--- src/rtl/frame_pkg.sv ---
// Shared constants for the frame RAM path: word tags, bus widths and arbiter FSM encoding.
package frame_pkg;

  localparam int ADDR_W = 5;
  localparam int DATA_W = 16;

  localparam logic [1:0] TAG_SOF = 2'b01;
  localparam logic [1:0] TAG_EOF = 2'b11;

  localparam logic [1:0] ST_IDLE = 2'd0;
  localparam logic [1:0] ST_OWN0 = 2'd1;
  localparam logic [1:0] ST_OWN1 = 2'd2;
  localparam logic [1:0] ST_TURN = 2'd3;

  function automatic logic is_eof_word(input logic wren, input logic [1:0] tag);
    return wren && (tag == TAG_EOF);
  endfunction

endpackage

--- src/rtl/rr_pick2.sv ---
// 2-way round-robin picker: on a tie the requester that did not own last wins.
// Purely combinational; pick is meaningful only while vld is high.
module rr_pick2 (
  input  logic [1:0] req,
  input  logic       last_owner,
  output logic       vld,
  output logic       pick
);

  assign vld  = |req;
  assign pick = (req == 2'b11) ? ~last_owner : req[1];

endmodule

--- src/rtl/frame_ram_arbiter.sv ---
// Burst arbiter for the single-port frame RAM (M0 writer, M1 reader), 1-cycle registered RAM bus,
// one turnaround cycle between owners. `define ARB_TIMEOUT_EN adds the MAX_HOLD grant watchdog.
module frame_ram_arbiter #(
  parameter int ADDR_W   = frame_pkg::ADDR_W,
  parameter int DATA_W   = frame_pkg::DATA_W,
  parameter int MAX_HOLD = 40
) (
  input  logic              clk,
  input  logic              rst_n,
  input  logic              m0_req,
  input  logic [ADDR_W-1:0] m0_addr,
  input  logic              m0_wren,
  input  logic [DATA_W-1:0] m0_wdata,
  output logic              m0_gnt,
  input  logic              m1_req,
  input  logic [ADDR_W-1:0] m1_addr,
  output logic              m1_gnt,
  output logic [ADDR_W-1:0] ram_addr,
  output logic              ram_wren,
  output logic [DATA_W-1:0] ram_data,
  output logic [7:0]        frame_cnt,
  output logic              hold_err
);
  import frame_pkg::*;

  logic [1:0] state;
  logic [1:0] state_nxt;
  logic       last_owner;
  logic       pick_vld;
  logic       pick;
  logic       m0_eof;
  logic       timeout;

  rr_pick2 u_pick (
    .req        ({m1_req, m0_req}),
    .last_owner (last_owner),
    .vld        (pick_vld),
    .pick       (pick)
  );

  assign m0_eof = is_eof_word(m0_wren, m0_wdata[DATA_W-1 -: 2]);
  assign m0_gnt = (state == ST_OWN0);
  assign m1_gnt = (state == ST_OWN1);

  always_comb begin
    state_nxt = state;
    case (state)
      ST_IDLE: if (pick_vld) state_nxt = pick ? ST_OWN1 : ST_OWN0;
      ST_OWN0: if (!m0_req || m0_eof || timeout) state_nxt = ST_TURN;
      ST_OWN1: if (!m1_req || timeout) state_nxt = ST_TURN;
      default: state_nxt = ST_IDLE;
    endcase
  end

  // last_owner starts at M1 so that M0 wins the first tie out of reset.
  always_ff @(posedge clk or negedge rst_n) begin
    if (!rst_n) begin
      state      <= ST_IDLE;
      last_owner <= 1'b1;
    end else begin
      state <= state_nxt;
      if (state == ST_IDLE && pick_vld) last_owner <= pick;
    end
  end

  always_ff @(posedge clk or negedge rst_n) begin
    if (!rst_n) begin
      ram_addr  <= '0;
      ram_wren  <= 1'b0;
      ram_data  <= '0;
      frame_cnt <= '0;
    end else begin
      case (state)
        ST_OWN0: begin
          ram_addr <= m0_addr;
          ram_wren <= m0_wren;
          ram_data <= m0_wdata;
          if (m0_eof) frame_cnt <= frame_cnt + 8'd1;
        end
        ST_OWN1: begin
          ram_addr <= m1_addr;
          ram_wren <= 1'b0;
        end
        default: ram_wren <= 1'b0;
      endcase
    end
  end

`ifdef ARB_TIMEOUT_EN
  localparam int HOLD_W = (MAX_HOLD > 1) ? $clog2(MAX_HOLD) : 1;

  logic [HOLD_W-1:0] hold_cnt;
  logic              owning;
  logic              hold_err_q;

  assign owning   = (state == ST_OWN0) || (state == ST_OWN1);
  // hold_cnt is the index of the current owned cycle; the last allowed one is MAX_HOLD-1.
  assign timeout  = owning && (hold_cnt == HOLD_W'(MAX_HOLD - 1));
  assign hold_err = hold_err_q;

  always_ff @(posedge clk or negedge rst_n) begin
    if (!rst_n) begin
      hold_cnt   <= '0;
      hold_err_q <= 1'b0;
    end else begin
      if (owning && state_nxt == state) hold_cnt <= hold_cnt + 1'b1;
      else                              hold_cnt <= '0;
      if (timeout) hold_err_q <= 1'b1;
    end
  end
`else
  assign timeout  = 1'b0;
  assign hold_err = 1'b0;
`endif

endmodule
--- config.mk ---
export PLATFORM = ihp-sg13g2
export DESIGN_NAME = frame_ram_arbiter
export DESIGN_NICKNAME = d
export VERILOG_FILES = /design/src/rtl/frame_pkg.sv /design/src/rtl/rr_pick2.sv /design/src/rtl/frame_ram_arbiter.sv
export SDC_FILE = /design/constraint.sdc
export NUM_CORES = 1
export LEC_CHECK = 0
export BUFFER_PORTS_ARGS = -buffer_cell sg13g2_buf_2
export CAP_MARGIN = 25
export CORE_MARGIN = 35
export CORE_UTILIZATION = 40
export DETAILED_ROUTE_END_ITERATION = 8
export GPL_TIMING_DRIVEN = 0
export PLACE_DENSITY = 0.78
export SYNTH_ARGS = -nofsm -noshare
export SYNTH_HDL_FRONTEND = slang
export SYNTH_SLANG_ARGS = --single-unit
--- constraint.sdc ---
create_clock -name clk -period 1.15 [get_ports clk]
set_input_delay 0.0575 -clock clk [delete_from_list [all_inputs] [get_ports clk]]
set_output_delay 0.0575 -clock clk [all_outputs]
set_load 0.01 [all_outputs]
* Yosys cells after proc, flatten, opt, wreduce, memory -nomap -nowiden
Cells that the tools add are included.
** Operators by class
- Equal/unequal tests :: 7
- Reductions and logical operators :: 9
- Bitwise logic cells :: 1
- Add/sub/neg operators :: 1
- Muxes and demuxes :: 8
** Operator list (count)
- 5-bit case mux with 2 select lines :: 1
- 8-bit by 1-bit adder with 8-bit output, second input constant :: 1
- 2-bit two-way mux :: 4
- 2-bit == test, second input constant :: 3
- 2-bit case mux with 3 select lines :: 1
- 2-bit != test, second input constant :: 2
- 3-bit AND reduction :: 1
- 2-bit by 1-bit == test with 1-bit output, second input constant :: 1
- 1-bit logical AND :: 2
- 2-bit logical NOT :: 1
- 1-bit two-way mux :: 2
- 2-bit by 1-bit != test with 1-bit output, second input constant :: 1
- 2-bit AND reduction :: 1
- 2-bit nonzero test :: 1
- 2-bit OR reduction :: 1
- 1-bit logical NOT :: 1
- 1-bit logical OR :: 1
- 1-bit NOT :: 1
** Storage, ports and cells
- Bits of input ports :: 31
- Register bits after elaboration :: 33
- Logic and storage cells :: 32

* Depth between registers and ports, before layout
Gate-level depths: netlist of run 1.
- Word-level depth :: 5
- Depth in mapped cells :: 4
- Gate-level depth less buffers :: 3

* Modules after synthesis
A second synthesis of run 1 with hierarchy kept.
** Unflattened totals
- Cells, all modules :: 123
- Area, all modules :: 2650.8 sq um
** Modules (own cells, without submodules)
- frame_ram_arbiter :: cells each 120, area each 2627.2 sq um, times used 1, seq. area each 1616.6 sq um
- rr_pick2 :: cells each 3, area each 23.6 sq um, times used 1, seq. area each 0.0 sq um

* Worst setup path after synthesis of run 1
No wires, ideal clock.
- Kind :: reg-to-reg
- Start point :: register frame_cnt[0]
- End point :: register frame_cnt[5]
- Required time :: 1.025 ns
- Clock period less this slack :: 0.895 ns
- Path slack :: 0.255 ns
- Arrival :: 0.771 ns
- Stages on the path, launching flop included :: 4
- Cell sequence :: dfrbpq_1 > nand4_1 > nor4_1 > xor2_1
** On the way
- Word-level cells in the longest chain between the ends :: 1
** RTL lines
- start: declaration :: RTL line frame_ram_arbiter.sv:21 : output logic [7:0] frame_cnt,
- start signal: assignment :: RTL line frame_ram_arbiter.sv:78 : if (m0_eof) frame_cnt <= frame_cnt + 8'd1;
- 8-bit by 1-bit adder with 8-bit output :: RTL line frame_ram_arbiter.sv:78
Every way passes these cells.
A chain may end at the register's enable or synchronous reset.

* Final worst setup path of run 1
Same ends and word-level chain as after synthesis.

==> impl_metrics.yaml, run 1 <==
outcome:
  status: "complete, no violations"
synth:
  synth.net_count: 154
  synth-xor-area-share_pct: 4.41
  ys.flop_type: "dfrbpq_1"
  ys_seq_area_share_pct: 61.4
  synth_most_common_cell: "dfrbpq_1"
  ys_seq_elements: 33
  synthTopCellsByArea: "dfrbpq_1 (61%), mux2_1 (14%), o21ai_1 (3.4%), xnor2_1 (2.8%), a21oi_1 (2.1%)"
  avgSynthCellArea_um2: 21.4
  synth_compound_area_share_pct: 5.93
  syn_inst: 123
  syn_area_um2: 2630
  ys_types: 23
  yosysTopAreaCellShare_pct: 61.4
  synthTopCellsByCount: "dfrbpq_1 (33), mux2_1 (20), o21ai_1 (10)"
  synth_comb_area_leader: "multiplexers"
  synth.area.mux_share_pct: 14.6
  synth-simple-area-share_pct: 9.86
  synth.largest_area_cell: "dfrbpq_1"
  yosys_warnings: 1
setup_path:
  critPathBufInv: 0
  slowest_delay_ps: 300
  path_max_fanout: 6
  cp_cell_sequence: "nand4_1, nor4_1, xor2_1"
  arrival_ps: 1110
  worst_setup_path_end_kind: "register"
  crit_type: "register to register"
  cpMaxStageDelayCell: "nand4_1"
  start_kind: "register"
  path_delay_family: "simple AND/OR/NAND/NOR gates"
  cp.required_ps: 1250
drt:
  drt_iter0_drc: 49
  avgRoutedWirePerCell_um: 30.1
  avgViaCountPerCell: 5.26
  drt_first_pass_iters: 4
  vias: 1109
  drc_errors: 0
  totalWireLength_mm: 6.35
  ant_nets: 0
clocking:
  htreeDepth: 3
  clk_transition_reported_paths_ps: 40
  clock-sinks: 33
  postCtsSetupBuffers: 0
  clk_path_buf_depth: 2
  clk_latency_ps: 220
  cts-root-buf: "buf_4"
  numCtsBuffers: 9
  cts_tree: "done"
placed_design:
  dp_hpwl_mm: 5.36
  gp_congestion: 0.551
  port_buffers: 62
worst_hold_path:
  min_path_type: "input port to register"
die:
  fp-row-count: 20
  core_area_um2: 6100
  die-area_um2: 22800
  die_width_um: 151
  die_height_um: 151
  nWellTaps: 0
  initial_core_util_pct: 43.2
  pin_count: 64
power:
  cellPowerDensity_nw_per_um2: 1300
  leakagePower_nw: 181
  ir_worst_vdd_v: 0.00856
timing:
  rsz0062_at_grt: "false"
  period_needed_ps: 1010
  skew_ps: 2.16
  setup_viol: 0
  tns_ps: 0
  worst_pin_slew_ps: 300
  max_freq_mhz: 989
  drv_fanout: 0
  fin_crit_sh_pct: 87.9
  whs_ps: 24.6
  hold_viol: 0
  timing.slew.headroom_pct: 88.1
  drv_slew: 0
finish:
  synthToLayoutAreaGrowth_pct: 30.7
  nets: 237
  n_antenna_cell: 0
  drive_above_1_share_pct: 36.0
  fin_util_pct: 56.4
global_routing:
  overflow: 0
  grt_pass1_vias: 1169
  grt_usage_pct: 3.78
  antenna_found_initial: 0
  grt_max_degree: 9
  grt_first_pass_wirelength_mm: 8.78
job:
  maxCapViolations: 0
==> worst reg2reg max path, stage delays in order, from the launching register on <==
cell and delay [ps]:
dfrbpq_1 230, nand4_1 300, nor4_1 230, xor2_1 140
==> flip-flops by register name, summed over array words and instances (netlist names) <==
name	count
state	2
last_owner	1
frame_cnt	8
ram_data	16
ram_addr	5
ram_wren	1
==> cells in the final DEF, fill, tap and decap left out, types with 3 or more instances in the layout <==
cell type	Yosys	final
buf_1	5	14
buf_2	2	65
o21ai_1	10	10
inv_1	7	14
xnor2_1	5	5
nand2b_1	6	6
dfrbpq_1	33	32
nand2_1	4	4
nor2_1	6	6
nor3_1	3	3
mux2_1	20	20
xor2_1	3	3
a21oi_1	6	6
buf_4	0	9
==> where the power goes <==
group          switching (W)  internal, W
registers           0.000200      0.00224
clock network       0.000271     0.000304
logic               0.000662     0.000801
==> worst paths after layout <==
check / from / end / slack [ps] / cells past startpoint
setup / recovery: frame_cnt[0] / frame_cnt[5] / 140 / 3
hold / removal: m0_wdata[1] / ram_data[1] / 20 / 2
setup reg to reg: frame_cnt[0] / frame_cnt[5] / 140 / 3
hold reg to reg: frame_cnt[7] / frame_cnt[7] / 280 / 1
max in group asynchronous: rst_n / ram_data[5] / 420 / 4
min in group asynchronous: rst_n / ram_data[15] / 180 / 2
==> cell families after synthesis <==
logic type | after synthesis
simple gates | 29
other cells | 1
compound gates | 17
flops | 33
mux | 21
xor+xnor | 8
buf+inv | 14
==> per-layer routing <==
metal | vias to the layer above | GRT usage, % | wire, µm
Metal3 | 12 | 7.14 | 3380
Metal2 | 483 | 8.03 | 2930
Metal1 | 614 | - | -
Metal4 | 0 | 0 | 34
Metal5 | - | 0 | 0
==> area by class of cell <==
cell class | instances | area, µm²
buffer | 7 | 54.4
multi-input combinational | 75 | 914
timing repair buffer | 72 | 637
clock inverter | 7 | 38.1
fill | 364 | 2660
sequential | 33 | 1620
clock buffer | 9 | 131
inverter | 7 | 38.1
tie | 1 | 7.26
==> through the flow <==
stage / std cells / power (W) / worst slack [ps] / instance area (µm²)
detailed placement: 195 / 0.00396 / 102 / 3270
finish: 211 / 0.00448 / 139 / 3440
global placement: 185 / 0.00387 / 179 / 3190
global route: 211 / 0.00474 / 51.6 / 3440
CTS: 211 / 0.00455 / 66.8 / 3440
floorplan: 123 / 0.00327 / 255 / 2630
==> repair_timing <==
action	CTS	global route
resized for setup	1	1
setup endpoints to repair	1	1
hold buffers	0	0
Power figures use the tool's default switching activity.
==> run 2: changes to the inputs <==
- CORE_ASPECT_RATIO: not set -> 0.8
==> run 2 against run 1 <==
Against the previous run:
- final area up 0.21%
- register-to-register slack got worse by 50 ps
- via count is 4.0% higher
- critical endpoint is now frame_cnt[7]
- critical path depth is the same
- die area grew 0.31%
- first-iteration DRC count fell by 2.0%
- global-route usage is 0.10 points higher
- sequential power hardly changed
- count of clock-buffer cells in the layout unchanged
- clock power grew 2%
- non-clock buffer count rose by 1
==> impl_metrics.yaml, run 2 (synthesis gave the netlist of run 1 again) <==
drt:
  ant_nets: 0
  vias: 1153
  drt_iter0_drc: 48
  drt_first_pass_iters: 4
  avgRoutedWirePerCell_um: 30.5
  drc_errors: 0
  totalWireLength_mm: 6.47
  avgViaCountPerCell: 5.44
setup_path:
  slowest_delay_ps: 300
  cp_cell_sequence: "nand4_1, nor4_1, xor2_1"
  cp.required_ps: 1250
  start_kind: "register"
  crit_type: "register to register"
  cpMaxStageDelayCell: "nand4_1"
  arrival_ps: 1160
  r2r-start: "frame_cnt[0]"
  crit_start: "frame_cnt[0]"
  worst_setup_path_end_kind: "register"
  path_max_fanout: 6
finish:
  layout_commonest_cell: "buf_2"
  synthToLayoutAreaGrowth_pct: 31.0
  layout_common_cells: "buf_2 (66), dfrbpq_1 (33), mux2_1 (20)"
  final_cells: 212
  reg_top3: "ram_data x16, frame_cnt x8, ram_addr x5"
  fin_util_pct: 56.1
  largest_register: "ram_data"
  largest_reg_flops: 16
  nets: 238
  drive_above_1_share_pct: 35.8
  n_antenna_cell: 0
clocking:
  htreeDepth: 3
  numCtsBuffers: 9
  clk_path_buf_depth: 2
  postCtsSetupBuffers: 0
  cts_tree: "done"
  clk_latency_ps: 220
  clock-sinks: 33
  clk_transition_reported_paths_ps: 40
  cts-root-buf: "buf_4"
placed_design:
  gp_congestion: 0.549
  place_inst: 196
  dp_hpwl_mm: 5.43
  port_buffers: 62
die:
  initial_core_util_pct: 42.8
  die_height_um: 143
  pin_count: 64
  core_area_um2: 6140
  die_width_um: 161
  fp-row-count: 18
  die-area_um2: 22900
  nWellTaps: 0
timing:
  whs_ps: 24.2
  timing.slew.headroom_pct: 87.4
  max_freq_mhz: 941
  rsz0062_at_grt: "false"
  period_needed_ps: 1060
  tns_ps: 0
  skew_ps: 3.28
  worst_pin_slew_ps: 315
  drv_fanout: 0
  drv_slew: 0
  hold_viol: 0
  setup_viol: 0
  fin_crit_sh_pct: 92.5
worst_hold_path:
  min_from: "m0_wdata[7]"
  min_path_type: "input port to register"
global_routing:
  overflow: 0
  grt_first_pass_wirelength_mm: 9.26
  grt_max_degree: 9
  grt_pass1_vias: 1245
  antenna_found_initial: 0
  grt_usage_pct: 3.88
job:
  maxCapViolations: 0
power:
  ir_worst_vdd_v: 0.0164
  cellPowerDensity_nw_per_um2: 1310
  leakagePower_nw: 188
  power.total_w: 0.00450
outcome:
  status: "complete, no violations"
==> run 2: changes by cell type in the layout (fill, tap and decap cells not counted), sizes merged <==
cell and delta:
buf +1
==> run 2: cell type report <==
class,count,area (µm²)
timing repair buffer,73,646
inverter,7,38.1
multi-input combinational,75,914
clock buffer,9,131
buffer,7,54.4
sequential,33,1620
clock inverter,7,38.1
fill,342,2690
tie,1,7.26
==> run 2: per-stage QoR <==
step	area, µm²	setup WS [ps]
after floorplan	2630	255
after global placement	3190	172
after detailed placement	3270	62.7
after CTS	3440	53.1
after global routing	3450	21.7
final	3450	86.8
==> run 2: critical path: cells and delay by family, from the launching register on <==
| family | cells | cell delay (ps) |
|---|---|---|
| XOR/XNOR | 1 | 150 |
| flip-flops | 1 | 220 |
| AND/OR/NAND/NOR | 2 | 570 |
==> run 2: path summary, 6_finish.rpt <==
check / to / slack [ps] / cells past startpoint
worst max-delay path: frame_cnt[7] / 90 / 3
max in group asynchronous: ram_addr[2] / 540 / 4
worst max register to register: frame_cnt[7] / 90 / 3
min in group asynchronous: ram_data[5] / 260 / 3
worst min-delay path: ram_data[7] / 20 / 2
worst min register to register: frame_cnt[7] / 280 / 1
==> run 2: what timing repair did <==
| action | CTS | global route |
|---|---|---|
| gates cloned | 0 | 0 |
| resized for setup | 1 | 1 |
| setup endpoints to repair | 1 | 1 |
| pin swaps | 0 | 0 |
| hold buffers | 0 | 0 |
==> run 2: layer usage <==
layer,vias to the layer above,wire length [µm],GRT usage [%],share of wire (%)
Metal4,0,23,0,0.36
Metal2,526,2950,8.00,46
Metal5,-,0,0,0
Metal3,10,3500,7.54,54
Metal1,617,-,-,-
==> run 2: power breakdown <==
group          total [W]  internal (W)  switching [W]
combinational    0.00148      0.000805       0.000670
clock           0.000585      0.000304       0.000281
sequential       0.00244       0.00224       0.000208
total            0.00450       0.00335        0.00116
